===== src/rtl/neureka_tcdm_arbiter_pkg.sv =====
// neureka_package: shared constants and types for the NEUREKA TCDM arbiter slice.
package neureka_package;
   localparam int NEUREKA_MEM_BANDWIDTH_EXT    = 288;
   localparam int NEUREKA_TCDM_ARB_OUTSTANDING = 4;
   typedef enum logic {IDLE, LOCK} arb_state_t;
   typedef logic [0:0] arb_owner_t;
endpackage


===== src/rtl/neureka_arb_owner_fifo.sv =====
// neureka_arb_owner_fifo: in-order owner FIFO; full is registered, so a pop
// never frees room for a push within the same cycle.
module neureka_arb_owner_fifo
   import neureka_package::*;
#(
   parameter int DEPTH = NEUREKA_TCDM_ARB_OUTSTANDING
) (
   input  logic       clk_i,
   input  logic       rst_ni,
   input  logic       push_i,
   input  logic       pop_i,
   input  arb_owner_t data_i,
   output arb_owner_t data_o,
   output logic       full_o,
   output logic       empty_o
);
   localparam int AW = (DEPTH > 1) ? $clog2(DEPTH) : 1;
   localparam int CW = $clog2(DEPTH + 1);
   arb_owner_t    mem_q [DEPTH];
   logic [AW-1:0] wptr_q, rptr_q;
   logic [CW-1:0] cnt_q, cnt_d;
   logic          do_push, do_pop;
   function automatic logic [AW-1:0] wrap_inc(input logic [AW-1:0] p);
      return (p == AW'(DEPTH - 1)) ? '0 : p + AW'(1);
   endfunction
   assign do_push = push_i & ~full_o;
   assign do_pop  = pop_i & ~empty_o;
   assign cnt_d   = cnt_q + CW'(do_push) - CW'(do_pop);
   assign data_o  = mem_q[rptr_q];
   always_ff @(posedge clk_i or negedge rst_ni) begin
      if (!rst_ni) begin
         wptr_q  <= '0;
         rptr_q  <= '0;
         cnt_q   <= '0;
         full_o  <= 1'b0;
         empty_o <= 1'b1;
      end else begin
         if (do_push) wptr_q <= wrap_inc(wptr_q);
         if (do_pop) rptr_q <= wrap_inc(rptr_q);
         cnt_q   <= cnt_d;
         full_o  <= (cnt_d == CW'(DEPTH));
         empty_o <= (cnt_d == '0);
      end
   end
   always_ff @(posedge clk_i) begin
      if (do_push) mem_q[wptr_q] <= data_i;
   end
endmodule


===== src/rtl/neureka_tcdm_arbiter.sv =====
// neureka_tcdm_arbiter: shares the wide TCDM port between two streamers, splitting
// each transaction over MP 32-bit ports and reassembling the wide read response.
module neureka_tcdm_arbiter
   import neureka_package::*;
#(
   parameter int BW            = NEUREKA_MEM_BANDWIDTH_EXT,
   parameter int MP            = BW / 32,
   parameter int N_OUTSTANDING = NEUREKA_TCDM_ARB_OUTSTANDING
) (
   input  logic                 clk_i,
   input  logic                 rst_ni,
   input  logic [1:0]           req_i,
   output logic [1:0]           gnt_o,
   input  logic [1:0][31:0]     add_i,
   input  logic [1:0]           wen_i,
   input  logic [1:0][BW/8-1:0] be_i,
   input  logic [1:0][BW-1:0]   data_i,
   output logic [BW-1:0]        r_data_o,
   output logic [1:0]           r_valid_o,
   output logic [MP-1:0]        tcdm_req_o,
   input  logic [MP-1:0]        tcdm_gnt_i,
   output logic [MP-1:0][31:0]  tcdm_add_o,
   output logic [MP-1:0]        tcdm_wen_o,
   output logic [MP-1:0][3:0]   tcdm_be_o,
   output logic [MP-1:0][31:0]  tcdm_data_o,
   input  logic [MP-1:0][31:0]  tcdm_r_data_i,
   input  logic [MP-1:0]        tcdm_r_valid_i,
   output logic                 busy_o,
   output logic                 err_o
);
   arb_state_t          state_q, state_d;
   arb_owner_t          sel, sel_q, rr_last_q, head;
   logic [MP-1:0]       gmask_q, gmask_d, gdone, rmask_q, rdone;
   logic [MP-1:0][31:0] rbuf_q;
   logic                issue, done, full, empty, orphan, resp;
   // LOCK keeps the requester chosen when the first ports granted
   assign sel        = (state_q == LOCK) ? sel_q :
                       (req_i == 2'b11) ? ~rr_last_q : arb_owner_t'(~req_i[0]);
   assign issue      = req_i[sel] & ~full;
   assign tcdm_req_o = {MP{issue}} & ~gmask_q;
   assign gdone      = gmask_q | (tcdm_gnt_i & tcdm_req_o);
   assign done       = issue & (&gdone);
   assign gnt_o      = {2{done}} & {sel, ~sel};
   always_comb begin
      state_d = state_q;
      gmask_d = gmask_q;
      if (done) begin
         state_d = IDLE;
         gmask_d = '0;
      end else if (|gdone) begin
         state_d = LOCK;
         gmask_d = gdone;
      end
   end
   for (genvar k = 0; k < MP; k++) begin : g_port
      assign tcdm_add_o[k]        = tcdm_req_o[k] ? add_i[sel] + 32'(4 * k) : '0;
      assign tcdm_wen_o[k]        = tcdm_req_o[k] & wen_i[sel];
      assign tcdm_be_o[k]         = tcdm_req_o[k] ? be_i[sel][4*k +: 4] : '0;
      assign tcdm_data_o[k]       = tcdm_req_o[k] ? data_i[sel][32*k +: 32] : '0;
      assign r_data_o[32*k +: 32] = tcdm_r_valid_i[k] ? tcdm_r_data_i[k] : rbuf_q[k];
   end
   // a response with nothing outstanding and nothing collected has no owner
   assign orphan    = (|tcdm_r_valid_i) & empty & ~(|rmask_q);
   assign rdone     = rmask_q | tcdm_r_valid_i;
   assign resp      = (&rdone) & ~empty;
   assign r_valid_o = {2{resp}} & {head, ~head};
   assign busy_o    = (state_q == LOCK) | ~empty | (|rmask_q);
   always_ff @(posedge clk_i or negedge rst_ni) begin
      if (!rst_ni) begin
         state_q   <= IDLE;
         sel_q     <= '0;
         rr_last_q <= 1'b1;
         gmask_q   <= '0;
         rmask_q   <= '0;
         rbuf_q    <= '0;
         err_o     <= 1'b0;
      end else begin
         state_q <= state_d;
         gmask_q <= gmask_d;
         if (state_q == IDLE) sel_q <= sel;
         if (done) rr_last_q <= sel;
         if (orphan) err_o <= 1'b1;
         if (!orphan) begin
            rmask_q <= resp ? '0 : rdone;
            for (int k = 0; k < MP; k++)
               if (tcdm_r_valid_i[k]) rbuf_q[k] <= tcdm_r_data_i[k];
         end
      end
   end
   neureka_arb_owner_fifo #(.DEPTH(N_OUTSTANDING)) i_owner_fifo (
      .clk_i   (clk_i),
      .rst_ni  (rst_ni),
      .push_i  (done),
      .pop_i   (resp),
      .data_i  (sel),
      .data_o  (head),
      .full_o  (full),
      .empty_o (empty)
   );
endmodule


===== config.mk =====
export PLATFORM = asap7
export DESIGN_NAME = neureka_tcdm_arbiter
export DESIGN_NICKNAME = d
export VERILOG_FILES = /design/src/rtl/neureka_tcdm_arbiter_pkg.sv /design/src/rtl/neureka_arb_owner_fifo.sv /design/src/rtl/neureka_tcdm_arbiter.sv
export SDC_FILE = /design/constraint.sdc
export NUM_CORES = 1
export LEC_CHECK = 0
export ABC_AREA = 1
export BUFFER_PORTS_ARGS = -buffer_cell BUFx2_ASAP7_75t_R
export CAP_MARGIN = 20
export CORE_AREA = 1 1 65 65.2
export CORNER = BC
export DETAILED_ROUTE_END_ITERATION = 12
export DIE_AREA = 0 0 66 66.2
export SLEW_MARGIN = 5
export SYNTH_ARGS = -nofsm -noshare
export SYNTH_HDL_FRONTEND = slang
export SYNTH_SLANG_ARGS = --single-unit
export TNS_END_PERCENT = 1

===== constraint.sdc =====
# times in ps, capacitances in fF
create_clock -name clk_i -period 375 [get_ports clk_i]
set_clock_uncertainty 20 [all_clocks]
set_input_delay 56.25 -clock clk_i [delete_from_list [all_inputs] [get_ports clk_i]]
set_output_delay 56.25 -clock clk_i [all_outputs]
set_load 10 [all_outputs]

After elaboration in Yosys (flattened, before gate mapping)
Memory sizes are Yosys's and may differ from the RTL's.
Index checks and enable logic that the tools add are counted.

storage, ports and cells
  flip-flop bits (word level) = 319
  latch bits = 0
  RAM bits = 4
  ROM bits = 0
  word-level logic and storage cells = 134
  memories kept = 1

memories
  memory              words  width  rd ports  clocked after Yosys merged registers in  wr ports  line                          RTL
  i_owner_fifo.mem_q  4      1      1         0                                        1         neureka_arb_owner_fifo.sv:19  arb_owner_t mem_q [DEPTH];

operators by class
  add/subtract/negate cells = 12
  multipliers = 0
  div/mod/pow operators = 0
  $lt $le $gt $ge = 1
  equal/unequal tests = 4
  shift-type cells = 0
  mux-type cells = 57
  bitwise logic cells = 32
  reductions and logical operators = 7

operators by type and width
  kind                                            number
  2-to-1 mux 32 bit                               29
  2-to-1 mux 288 bit                              2
  adder 32 x 5 -> 32 bit (second input constant)  4
  2-to-1 mux 36 bit                               2
  adder 32 x 4 -> 32 bit (second input constant)  2
  2-to-1 mux 4 bit                                9
  adder 32 x 3 -> 32 bit (second input constant)  1
  adder 32 x 6 -> 32 bit (second input constant)  1
  2-to-1 mux 9 bit                                3
  OR reduction 9 bit                              3
  bitwise AND 9 bit                               2
  bitwise OR 9 bit                                2
  AND reduction 9 bit                             2
  bitwise AND 1 bit                               16
  2-to-1 mux 1 bit                                10
  NOT 9 bit                                       1
  NOT 1 bit                                       7
  equality test 2 bit (second input constant)     3
  adder 2 x 1 -> 2 bit (second input constant)    2
  bitwise AND 2 bit                               2
  2-to-1 mux 2 bit                                2
  adder 3 x 1 -> 3 bit                            1
  equality test 3 bit (second input constant)     1
  logical NOT 3 bit                               1
  4 further kinds                                 5

Logic depth before layout (Yosys ltp)
Gate-level depths: netlist of the first run.

  word-level depth = 15
  mapped depth = 14
  mapped depth without buffers = 13

By module
Synthesis of the first run repeated with hierarchy kept, for this count alone.

unflattened totals
  cells, all modules = 3993
  area total of the unflattened synthesis = 459.343 um^2

modules (own cells, without submodules)
  module                  times used  cells each  area each (um^2)  sequential area each (um^2)
  neureka_tcdm_arbiter    1           3929        449.968           117.515
  neureka_arb_owner_fifo  1           64          9.375             4.578

Worst setup path after synthesis of the first run
No wires, ideal clock.

  kind = flip-flop to output port
  start = register state_q
  end = output tcdm_add_o[108] (netlist name)
  arrival = 314.3 ps
  required time = 298.8 ps
  path slack = -15.5 ps
  cell stages (with the launch flop) = 14
  cell sequence = DFFASRHQNx1 > INVx2 > NAND2x2 > OAI21x1 > BUFx6f > NAND2x1 > OAI21x1 > NAND2x1 > NAND2x1 > BUFx6f > NOR2x2 > INVx1 > NAND2x1 > AND3x1

RTL lines
  what                      line                        RTL
  start: declaration        neureka_tcdm_arbiter.sv:31  arb_state_t state_q, state_d;
  start signal: assignment  neureka_tcdm_arbiter.sv:78  state_q <= state_d;
  end: declaration          neureka_tcdm_arbiter.sv:22  output logic [MP-1:0][31:0] tcdm_add_o,

==> results.md, run 1 <==
- The power share of the clock group is 0.086.
- The maximum fanout along the worst path is 92.
- The gate count of the mapped netlist is 3,952.
- For this run, asynchronously set or reset flops after synthesis account for 0.988.
- The count of TritonRoute iterations in the first routing pass is 5.
- In the finished design, the share of the clock period the worst path needs comes to 1.35.
- The net count of the finished layout is 7,880.
- The total count of max-transition violations in the final report was 0.
- Counting the buffers created by CTS gives 20.
- The initial utilization of the core area, before any placement, comes to 0.109.
- Of the total power, registers draw 0.092.
- Counting tap cells, the placed design contains a total of 7,147 instances.
- The global routing M3 resource utilization is 0.190.
- The worst setup path is captured at a primary output.
- The logic gate share of total power is 0.822.
- The pin count of the biggest net entering global routing is 116.
- No sink is reached through more buffers than the 3 on the longest clock path.
- In this run, the number of DRC markers left after iteration 0 of detailed routing was 1,137.
- Setup repair after global routing could not meet its margin everywhere.
- The beginning of the critical path is state_q.
- The core region is 4090 sq um.
- In this run the count of I/O pins placed on the die edge is 1,948.
- The analysis attributes to cell leakage a power of 457 nW.
- The M2 capacity usage during global routing is 0.169.
- The maximum clock frequency is 1.97 GHz.
- The post-layout utilization of the core is 0.177.
- For the pin with the worst max-slew slack, the measured transition is 282 ps.
- TritonCTS built the clock tree.
- The number of filler cells placed in the layout is 17,100.
- The average via count per standard cell is 7.10.
- Setup violations remaining at the end of the flow were counted as 641.
- Relative to the synthesized area, the layout overhead comes to 61.9%.
- The detail route stage leaves a number of antenna-violating nets equal to 0.
- The floorplan die height is 66.2 um.
- The power per cell area is 21,500 nW/um^2.
- For the worst setup path, the data arrival time is 431 ps.
- The termination of the worst setup path is tcdm_data_o[245].
- The flow ran to the end, but the final reports show violations.
- The combined global-route utilization of all metal layers is 0.103.
- The post-synthesis instance area is 447 sq um.
- In the post-synthesis netlist, the biggest area contributors are DFFASRHQNx1, AO21x1, NOR2x1.
- The startpoint of the worst register-to-register path is state_q.
- The area of all placed cells without fillers is 723 sq um.
- Cell internal power was estimated by the tool at 7.00 mW.
- The hold violation count in the final report is 0.
- The mean instance size in the synthesized netlist is 0.113 sq um.
- The clock transition at the registers of the reported paths is 16 ps.
- STA classifies the critical path startpoint as a flop.
- In the routed design, unresolved DRC markers number 0.
- The number of cells traversed by the worst register-to-register path is 17.
- Summing all placed instances gives a cell area of 661 sq um.
- The number of inserted diodes is 0.
- The end of the worst register-to-register path is i_owner_fifo.full_o.
- Port buffering added 1,947 buffers.
- Measured along the x axis, the die boundary spans 66 um.
- The total net switching power is 8.52 mW.
- The number of global-route vias before repair was 46,200.
- DFFASRHQNx1 takes more of the synthesized area than any other cell.
- The congestion estimate from routability-driven global placement came to 0.734.
- After the flow finishes, the layout carries non-filler instances totaling 7,582.
- Data on the critical path is required at its endpoint by 299 ps.
- The number of register bits inferred by synthesis is 323.
- The final critical-path setup slack is -132 ps.
- The path type of the worst setup path is reg -> out.
- The detailed placer's ending HPWL is 35,700 um.
- The count of cell types in the netlist is 33.
- Dividing the detail-routed wire length by the instance count gives 5.22 um.
- Row generation in the floorplan step produced 237 rows.
- The prevailing post-synth register cell is DFFASRHQNx1.
- The checks that failed: setup timing.
- In the synthesized netlist, the cells that appear most often are AO21x1, NOR2x1, AND2x2.
- The floorplan step defined a die boundary enclosing 4370 sq um.
- The worst slew margin relative to its limit is 0.118.
- Max-cap violations in this run came to 0.
- Of the post-synthesis cell area, the dominant cell type holds 0.271.
- The global routing stage identified its most utilized layer as M3.
- IR analysis of the VDD net gives a maximum drop of 8.53 mV.
- In the global route stage, M4 resource usage came out at 0.0858.
- In this run the register-to-register setup slack is -23 ps.
- Global routing finished with a remaining overflow of 0.
- The root buffer selected by CTS is BUFx16f.
- Wires add up to 39,600 um.
- The first global-routing pass estimated 48,200 um of wire.
- CTS built an H-tree with a depth of 1.
- The minimum clock period is 507 ps.
- Of the total power, the share spent switching nets is 0.549.
- The worst hold path was traced through 3 stages.
- The final route contains 53,800 vias.
- The share of cells above drive strength 1 is 0.563.
- The worst hold path belongs to the class in -> reg.
- The later pin in the worst-skew pair is clocked with a latency of 68 ps.
- The number of sinks driven by the clock tree is 323.
- The most common cell in the synthesized netlist is AO21x1.
- Of the synthesized area, sequential elements account for 0.273.
- For this run, the number of Yosys warnings is 1.
[cell type report]
class / instances / area, sq um / share of cell area
inverter: 162 / 7.64 / 0.0106
clock buffer: 23 / 9.14 / 0.0126
tie: 319 / 14.0 / 0.0193
multi-input combinational: 3165 / 299 / 0.414
tap: 713 / 20.8 / 0.0287
timing repair buffer: 2864 / 247 / 0.342
sequential: 323 / 122 / 0.169
clock inverter: 13 / 2.70 / 0.00373
[cells by family (layout without fill, tap and decap cells)]
family,Yosys count,after routing,share of synthesized area
other,1,319,0.0000979
buffers and inverters,463,3062,0.0673
flip-flops,323,323,0.273
AND/OR/NAND/NOR,1889,1889,0.391
XOR/XNOR,25,25,0.00897
AO/OA/AOI/OAI,1250,1250,0.259
adder cells (fa/ha/maj),1,1,0.000457
[registers in the layout, summed over array words and instances, names as in the netlist, 2 cells and up]
signal	count
gmask_q	9
i_owner_fifo.cnt_q	3
i_owner_fifo.mem_q	4
i_owner_fifo.rptr_q	2
i_owner_fifo.wptr_q	2
rbuf_q	288
rmask_q	9
[routing by layer]
metal  wire, um  part of all wire
M5         4360              0.11
M6          152            0.0038
M3        16800              0.42
M2        10800              0.27
M7           72            0.0018
M4         7390              0.19
[worst max-delay path, stage by stage (launching register included)]
cell and delay [ps]:
DFFASRHQNx1 51, BUFx3 19, BUFx3 12, NOR2x1 11, AOI21x1 12, BUFx3 21, BUFx12f 38, AO21x1 38
AND2x2 16, BUFx2 25
[power groups by stage]
stage / Clock (mW) / Sequential, mW / Combinational, mW
CTS: 1.36 / 1.42 / 12.5
finish: 1.34 / 1.42 / 12.8
global route: 1.39 / 1.43 / 13.1
detailed placement: 0 / 1.44 / 11.9
floorplan: 0 / 1.43 / 7.88
global placement: 0 / 1.44 / 11.9
[repair_timing]
item	in CTS	in global routing
endpoints found under the setup margin	646	649
setup buffers	8	22
gates resized for setup	525	256
endpoints found under the hold margin	328	4
pin swaps	14	30
cloned	1	2
hold buffers	362	4
[worst min path at each step]
stage	startpoint	endpoint	slack, ps
3_3_place_gp	i_owner_fifo.mem_q[3]	i_owner_fifo.mem_q[3]	23
5_1_grt	tcdm_r_data_i[158]	rbuf_q[158]	0.4
2_1_floorplan	rst_ni	i_owner_fifo.empty_o	10
6_report	tcdm_r_data_i[158]	rbuf_q[158]	4
3_5_place_dp	i_owner_fifo.mem_q[3]	i_owner_fifo.mem_q[3]	25
4_1_cts	tcdm_r_data_i[130]	rbuf_q[130]	0.01
[through the flow]
stage / TNS, ps / hold WS, ps / worst slack (ps) / total power, mW
6_report: -61151 / 3.54 / -132 / 15.5
5_1_grt: -70429 / 0.389 / -144 / 15.9
4_1_cts: -63200 / 0.0109 / -135 / 15.2
3_5_place_dp: -35741 / 24.7 / -98.3 / 13.4
3_3_place_gp: -36743 / 23.1 / -102 / 13.4
2_1_floorplan: -965 / 10.5 / -10.8 / 9.31
[cells in the final DEF (no fill, tap or decap), types with 122 or more instances in the layout]
| cell | Yosys | layout |
|---|---|---|
| BUFx2 | 272 | 1906 |
| AO21x1 | 1018 | 1017 |
| NOR2x1 | 744 | 708 |
| AND2x2 | 716 | 707 |
| BUFx3 | 20 | 540 |
| BUFx6f | 6 | 346 |
| DFFASRHQNx1 | 319 | 319 |
| TIEHIx1 | 1 | 319 |
| NAND2x1 | 169 | 139 |
| INVx1 | 151 | 134 |
| AOI21x1 | 122 | 122 |
Note: power is estimated with default switching activity, not from simulation.
==> run 2: changes to the inputs <==
--- a/config.mk
+++ b/config.mk
@@ -8,12 +8,14 @@
 export ABC_AREA = 1
 export BUFFER_PORTS_ARGS = -buffer_cell BUFx2_ASAP7_75t_R
 export CAP_MARGIN = 20
-export CORE_AREA = 1 1 65 65.2
+export CORE_AREA = 1 1 64.7 64.9
 export CORNER = BC
 export DETAILED_ROUTE_END_ITERATION = 12
-export DIE_AREA = 0 0 66 66.2
+export DIE_AREA = 0 0 65.7 65.9
 export SLEW_MARGIN = 5
 export SYNTH_ARGS = -nofsm -noshare
 export SYNTH_HDL_FRONTEND = slang
+export SYNTH_HIERARCHICAL = 1
+export SYNTH_MINIMUM_KEEP_SIZE = 0
 export SYNTH_SLANG_ARGS = --single-unit
 export TNS_END_PERCENT = 1
==> results.md, run 2 <==
- The per-cell routed wire length came to 5.63 um (was 5.22 um).
- The power per cell area was 18,500 nW/um^2 (was 21,500 nW/um^2).
- The number of setup violations in the final report is 632 (was 641).
- The cell type contributing the most total cell area after synthesis is DFFASRHQNx1 (unchanged).
- The floorplan die height is 65.9 um (was 66.2 um).
- The final antenna-violating net count was 0 (unchanged).
- The post-synthesis sequential area ratio is 0.266 (was 0.273).
- The wire length on M4 is 8240 um (was 7390 um).
- The count of standard-cell rows came to 236 (was 237).
- The sum of negative setup slack is -41,900 ps (was -61,151 ps).
- The number of nets in the final layout was 7,864 (was 7,880).
- The busiest layer in global routing was M3 (unchanged).
- The pin count of the biggest net entering global routing was 75 (was 116).
- The post-synthesis instance area is 459 sq um (was 447 sq um).
- The clock insertion delay at the later pin of the skew report is 68 ps (about the same).
- The average via count per standard cell is 7.14 (was 7.10).
- The hold path startpoint is tcdm_r_data_i[45] (was tcdm_r_data_i[158]).
- The beginning of the critical path was state_q (unchanged).
- The worst slew margin relative to its limit is 0.450 (was 0.118).
- The endpoint arrival time on the critical path was 406 ps (was 431 ps).
- The count of cell types in the netlist is 33 (unchanged).
- The minimum setup slack among reg-to-reg paths is -28 ps (was -23 ps).
- The fraction of synthesized cell area taken by the top area cell type is 0.263 (was 0.271).
- The worst voltage drop across the vdd grid came to 7.48 mV (was 8.53 mV).
- The wire length the detailed router placed on M2 is 11,600 um (was 10,800 um).
- The total number of vias came to 54,000 (was 53,800).
- The flip-flop count of the largest register after layout was 288 (unchanged).
- The area added between synthesis and finish came to 61.8% (was 61.9%).
- The kind of end point of the critical path is a primary output (unchanged).
- The count of synthesis-stage warnings from yosys is 33 (was 1).
- Result of the run: finished, violations left (unchanged).
- The count of TritonRoute iterations in the first routing pass is 4 (was 5).
- The path type of the worst setup path is reg -> out (unchanged).
- The M2 capacity usage during global routing came to 0.182 (was 0.169).
- The share of async-settable or async-resettable flops after synthesis is 0.988 (unchanged).
- The clock transition at the registers of the reported paths was 15 ps (was 16 ps).
- The commonest non-fill, non-tap cell in the layout is BUFx2 (unchanged).
- The max-cap check violation count came to 0 (unchanged).
- The count of H-tree levels built during CTS came to 1 (unchanged).
- The final critical-path share of the clock period is 1.29 (was 1.35).
- The number of sinks driven by the clock tree is 323 (unchanged).
- The number of CTS-inserted buffers was 19 (was 20).
- The CTS tree is done (unchanged).
- The global-route M4 utilization is 0.101 (was 0.0858).
- The minimum clock period came to 483 ps (was 507 ps).
- The standard cell core area is 4060 sq um (was 4090 sq um).
- The required arrival time at the worst endpoint is 299 ps (about the same).
- Top flop regs: rbuf_q (288), gmask_q (9), rmask_q (9) (unchanged).
- The total count of max-transition violations in the final report is 0 (unchanged).
- The startpoint of the worst register-to-register path was state_q (unchanged).
- The horizontal extent of the die is 65.7 um (was 66 um).
- The share of cells above drive strength 1 is 0.564 (was 0.563).
- Commonest cells in the synthesized netlist: AO21x1, AND2x2, NAND2x1 (was AO21x1, NOR2x1, AND2x2).
- Violations in the final reports: setup timing (unchanged).
- The number of placed I/O pins is 1,948 (unchanged).
- The total leakage power is 486 nW (was 457 nW).
- The area of placed instances was 673 sq um (was 661 sq um).
- The gate count of the mapped netlist was 3,993 (was 3,952).
- The area of all placed cells without fillers was 743 sq um (was 723 sq um).
- The most frequently used cell type in the post-synthesis netlist is AO21x1 (unchanged).
- The number of inserted diodes is 0 (unchanged).
- The largest register by flop count is rbuf_q (unchanged).
- The number of DRC violations after detailed-routing iteration 0 is 1,067 (was 1,137).
- Unrepaired setup endpoints after global routing: yes (unchanged).
- The largest buffer count on any clock path is 3 (unchanged).
- The overall power is 13.7 mW (was 15.5 mW).
- The mean instance size in the synthesized netlist came to 0.115 sq um (was 0.113 sq um).
- Commonest cells after routing, fill and taps aside: BUFx2, AO21x1, AND2x2 (was BUFx2, AO21x1, NOR2x1).
- The final critical-path setup slack is -108 ps (was -132 ps).
- The root buffer selected by CTS is BUFx16f (unchanged).
- The global routing M3 resource utilization is 0.199 (was 0.190).
- The remaining routing DRC violations is 0 (unchanged).
- The worst hold path class is in -> reg (unchanged).
- Synth top area cells: DFFASRHQNx1, AO21x1, AND2x2 (was DFFASRHQNx1, AO21x1, NOR2x1).
- The global-route wire length before repair came to 51,200 um (was 48,200 um).
- The combined global-route utilization of all metal layers was 0.112 (was 0.103).
- The starting density of the core is 0.113 (was 0.109).
- The launching element type of the critical path was a flop (unchanged).
- The wire length on M3 was 17,300 um (was 16,800 um).
- The detailed placer's ending HPWL is 38,800 um (was 35,700 um).
- The number of global-route vias before repair is 46,400 (was 46,200).
- The count of buffers from port buffering is 1,947 (unchanged).
- The maximum fanout along the worst path is 8 (was 92).
- The maximum clock frequency was 2.07 GHz (was 1.97 GHz).
- The slew of the pin with the lowest slew margin is 176 ps (was 282 ps).
- The number of register bits inferred by synthesis is 323 (unchanged).
- The prevailing post-synth register cell is DFFASRHQNx1 (unchanged).
- The total length of routed wires is 42,600 um (was 39,600 um).
- The number of filler cells placed in the layout is 17,200 (was 17,100).
- The placer's final routability congestion estimate is 0.727 (was 0.734).
- The global-route congestion overflow total is 0 (unchanged).
- The hold violation count in the final report was 0 (unchanged).
- The die area came to 4330 sq um (was 4370 sq um).
- The post-layout utilization of the core is 0.183 (was 0.177).
## run 2: timing repair
action	in CTS	in global routing
hold buffers	272	1
resized for setup	649	439
endpoints found under the setup margin	636	634
setup buffers	51	24
pin swaps	120	100
gates cloned	0	4
hold endpoints to repair	308	1
## run 2: report_power, final
part	switching [mW]	internal [mW]
registers	0.170	1.27
logic	6.72	4.30
clock network	0.547	0.725
total	7.44	6.30
## run 2: stage by stage
step | setup slack, ps | cells | hold WS, ps
final | -108 | 7560 | 2.74
after global routing | -120 | 7560 | 0.261
after CTS | -109 | 7531 | 0.0104
after detailed placement | -81.8 | 7177 | 15.0
after global placement | -83.0 | 7177 | 14.9
after floorplan | -48.6 | 4310 | 10.5
## run 2: cells by family after synthesis
logic type	share of synthesized area
fa+ha+maj	0.000444
xor+xnor	0.00914
flops	0.266
simple gates	0.386
compound gates	0.272
other cells	0.000190
buf+inv	0.0664
## run 2: path summary, 6_finish.rpt
path	depth (start not counted)	to
max reg2reg	21	i_owner_fifo/empty_o
min in group asynchronous	3	rbuf_q[65]
max	19	tcdm_add_o[63]
max in group asynchronous	4	i_owner_fifo/empty_o
min	4	rbuf_q[45]
min reg2reg	1	i_owner_fifo/mem_q[2]
## run 2: cell type report
cell class                 instances  area (sq um)  area share
clock buffer                      23          8.78      0.0118
sequential                       323           122       0.164
tap                              710          20.7      0.0279
tie                              319          14.0      0.0188
inverter                         160          7.89      0.0106
timing repair buffer            2811           253       0.340
clock inverter                     9          1.63     0.00220
multi-input combinational       3205           315       0.424
## run 2: per-layer routing
| layer | vias up | part of all wire |
|---|---|---|
| M4 | 1435 | 0.19 |
| M5 | 74 | 0.12 |
| M2 | 28900 | 0.27 |
| M1 | 18400 | - |
| M6 | 44 | 0.0022 |
| M7 | - | 0.0055 |
| M3 | 5121 | 0.41 |
## run 2: critical path: stages (launching register included)
cell	delay (ps)
DFFASRHQNx1	46
BUFx3	20
BUFx6f	13
NOR2x2	8
AOI21x1	12
BUFx6f	18
BUFx12f	14
BUFx6f	13
NAND2x2	10
NAND2x2	11
NAND2x2	13
INVx3	10
NAND2x2	13
NOR2x1	12
BUFx6f	17
BUFx6f	19
NAND2x2	21
OAI21x1	12
AOI21x1	19
BUFx6f	21
==> run 3: changes to the inputs <==
--- a/config.mk
+++ b/config.mk
@@ -5,13 +5,13 @@
 export SDC_FILE = /design/constraint.sdc
 export NUM_CORES = 1
 export LEC_CHECK = 0
-export ABC_AREA = 1
+export ABC_AREA = 0
 export BUFFER_PORTS_ARGS = -buffer_cell BUFx2_ASAP7_75t_R
 export CAP_MARGIN = 20
-export CORE_AREA = 1 1 64.7 64.9
+export CORE_AREA = 1 1 66.3 66.5
 export CORNER = BC
 export DETAILED_ROUTE_END_ITERATION = 12
-export DIE_AREA = 0 0 65.7 65.9
+export DIE_AREA = 0 0 67.3 67.5
 export SLEW_MARGIN = 5
 export SYNTH_ARGS = -nofsm -noshare
 export SYNTH_HDL_FRONTEND = slang
==> results.md, run 3 <==
- The most frequently used cell type in the post-synthesis netlist was AND2x2 (was AO21x1).
- The count of cell types in the netlist is 49 (was 33).
- Commonest cells in the synthesized netlist: AND2x2, AO21x1, OA21x2 (was AO21x1, AND2x2, NAND2x1).
- The starting density of the core is 0.107 (was 0.113).
- The number of nets in the final layout was 7,764 (was 7,864).
- The maximum clock frequency is 2.20 GHz (was 2.07 GHz).
- The remaining routing DRC violations is 0 (unchanged).
- The flip-flop count of the largest register after layout was 288 (unchanged).
- The detailed placer's ending HPWL was 38,300 um (was 38,800 um).
- The area of the multi-input gates is 311 sq um (was 315 sq um).
- The prevailing post-synth register cell is DFFASRHQNx1 (unchanged).
- Synth top area cells: DFFASRHQNx1, AND2x2, AO21x1 (was DFFASRHQNx1, AO21x1, AND2x2).
- The per-cell routed wire length was 5.71 um (was 5.63 um).
- The power per cell area is 15,800 nW/um^2 (was 18,500 nW/um^2).
- The die area is 4540 sq um (was 4330 sq um).
- The largest register by flop count is rbuf_q (unchanged).
- The count of standard-cell rows came to 242 (was 236).
- The number of global-route vias before repair is 46,300 (was 46,400).
- The floorplan die height came to 67.5 um (was 65.9 um).
- The total number of vias is 55,200 (was 54,000).
- The global-route wire length before repair is 51,400 um (was 51,200 um).
- The number of setup violations in the final report is 634 (was 632).
- The minimum clock period is 455 ps (was 483 ps).
- The number of register bits inferred by synthesis is 323 (unchanged).
- The path type of the worst setup path is reg -> out (unchanged).
- The kind of end point of the critical path is a primary output (unchanged).
- The final critical-path share of the clock period is 1.21 (was 1.29).
- The count of non-filler cells in the finished layout is 7,479 (was 7,560).
- Result of the run: finished, violations left (unchanged).
- The CTS tree is done (unchanged).
- The total count of max-transition violations in the final report is 0 (unchanged).
- The clock insertion delay at the later pin of the skew report is 71 ps (was 68 ps).
- The slew of the pin with the lowest slew margin was 208 ps (was 176 ps).
- The number of filler cells placed in the layout is 17,400 (was 17,200).
- The share of async-settable or async-resettable flops after synthesis was 0.988 (unchanged).
- The required arrival time at the worst endpoint is 299 ps (about the same).
- The fraction of synthesized cell area taken by the top area cell type is 0.265 (was 0.263).
- The combined global-route utilization of all metal layers came to 0.107 (was 0.112).
- The post-synthesis instance area is 456 sq um (was 459 sq um).
- The count of synthesis-stage warnings from yosys came to 33 (unchanged).
- The worst hold path stage count is 4 (unchanged).
- The gate count of the mapped netlist is 3,903 (was 3,993).
- The area of all placed cells without fillers is 735 sq um (was 743 sq um).
- The maximum fanout along the worst path was 50 (was 8).
- The count of TritonRoute iterations in the first routing pass is 4 (unchanged).
- The horizontal extent of the die came to 67.3 um (was 65.7 um).
- The number of CTS-inserted buffers is 19 (unchanged).
- The average via count per standard cell is 7.38 (was 7.14).
- The combined flip-flop and latch cell area is 122 sq um (unchanged).
- The total length of routed wires is 42,700 um (was 42,600 um).
- Top flop regs: rbuf_q (288), gmask_q (9), rmask_q (9) (unchanged).
- The worst slew margin relative to its limit came to 0.350 (was 0.450).
- The count of buffers from port buffering came to 1,947 (unchanged).
- The cell type contributing the most total cell area after synthesis is DFFASRHQNx1 (unchanged).
- The number of cells traversed by the worst register-to-register path is 15 (was 21).
- The number of placed I/O pins is 1,948 (unchanged).
- The final antenna-violating net count is 0 (unchanged).
- The placer's final routability congestion estimate came to 0.725 (was 0.727).
- The share of cells above drive strength 1 is 0.653 (was 0.564).
- The number of sinks driven by the clock tree is 323 (unchanged).
- The count of H-tree levels built during CTS is 1 (unchanged).
- The largest buffer count on any clock path is 3 (unchanged).
- The worst voltage drop across the vdd grid is 10.4 mV (was 7.48 mV).
- The global-route congestion overflow total is 0 (unchanged).
- Commonest cells after routing, fill and taps aside: BUFx2, AND2x2, AO21x1 (was BUFx2, AO21x1, AND2x2).
- The final critical-path setup slack came to -80.3 ps (was -108 ps).
- The commonest non-fill, non-tap cell in the layout is BUFx2 (unchanged).
- The launching element type of the critical path is a flop (unchanged).
- Unrepaired setup endpoints after global routing: yes (unchanged).
- The mean instance size in the synthesized netlist was 0.117 sq um (was 0.115 sq um).
- The overall power was 11.6 mW (was 13.7 mW).
- The standard cell core area is 4260 sq um (was 4060 sq um).
- The number of DRC violations after detailed-routing iteration 0 came to 1,026 (was 1,067).
- The max-cap check violation count is 0 (unchanged).
- The total leakage power was 506 nW (was 486 nW).
- The root buffer selected by CTS is BUFx16f (unchanged).
- The worst hold path class is in -> reg (unchanged).
- The instance count after placement with tap cells included was 6,980 (was 7,177).
- The number of inserted diodes is 0 (unchanged).
- The pin count of the biggest net entering global routing is 65 (was 75).
- Violations in the final reports: setup timing (unchanged).
- The post-synthesis sequential area ratio is 0.268 (was 0.266).
- The hold violation count in the final report came to 0 (unchanged).
- The clock transition at the registers of the reported paths came to 19 ps (was 15 ps).
- The endpoint arrival time on the critical path is 379 ps (was 406 ps).
- The area of placed instances is 658 sq um (was 673 sq um).
- The area added between synthesis and finish came to 61.2% (was 61.8%).
- The post-layout utilization of the core came to 0.172 (was 0.183).
run 3: layout make-up:
| type | instances | area share |
|---|---|---|
| clock buffer | 27 | 0.0128 |
| clock inverter | 6 | 0.00177 |
| inverter | 55 | 0.00369 |
| multi-input combinational | 3168 | 0.423 |
| sequential | 323 | 0.166 |
| tap | 728 | 0.0289 |
| tie | 319 | 0.0190 |
| timing repair buffer | 2852 | 0.344 |
| timing repair inverter | 1 | 0.000119 |
run 3: worst max-delay path: stages, from the launching register on:
cell and delay, ps:
DFFASRHQNx1 49, BUFx3 18, INVx2 5, AO22x2 26, BUFx3 19, BUFx12f 15
BUFx6f 18, BUFx4f 46, AO21x1 25, AND2x2 14, BUFx2 24
run 3: report_power, final:
| group | leakage, nW | internal [mW] | switching, mW |
|---|---|---|---|
| clock | 10.3 | 0.763 | 0.536 |
| combinational | 458 | 3.75 | 5.15 |
| sequential | 37.8 | 1.27 | 0.166 |
| total | 506 | 5.78 | 5.85 |
run 3: cell families after synthesis:
family / share of synthesized area
AO/OA/AOI/OAI: 0.271
flip-flops: 0.268
AND/OR/NAND/NOR: 0.358
XOR/XNOR: 0.0380
buffers and inverters: 0.0652
other: 0.000192
adder cells (fa/ha/maj): 0.000448
run 3: what timing repair did:
action | CTS | global route
endpoints found under the hold margin | 387 | 0
setup buffers | 9 | 10
pin swaps | 54 | 42
hold buffers | 439 | 0
endpoints found under the setup margin | 633 | 634
gates resized for setup | 640 | 431
cloned | 5 | 3
run 3: stage by stage:
step	hold slack [ps]	worst slack [ps]	TNS, ps
4_1_cts	0.00395	-93.3	-44773
2_1_floorplan	10.5	-3.00	-3.00
6_report	9.88	-80.3	-34307
3_5_place_dp	25.1	-40.9	-4804
3_3_place_gp	25.2	-40.3	-4687
5_1_grt	6.10	-92.1	-44566
run 3: routing by layer:
layer  up-vias  wire length [um]  GRT usage
M5          68              5000     0.0719
M1       18300                 -          -
M3        5598             19000      0.208
M4        1487              7440     0.0839
M7           -                60          0
M2       29700             11100      0.167
M6          34               107    0.00165
run 3: final timing paths:
kind	startpoint	to	slack, ps
hold reg to reg	i_owner_fifo/mem_q[3]	i_owner_fifo/mem_q[3]	26
hold / removal	tcdm_r_data_i[273]	rbuf_q[273]	10
setup reg to reg	state_q	i_owner_fifo/empty_o	-10
setup / recovery	state_q	tcdm_data_o[211]	-80
min in group asynchronous	rst_ni	rbuf_q[282]	10
max in group asynchronous	rst_ni	rbuf_q[140]	225
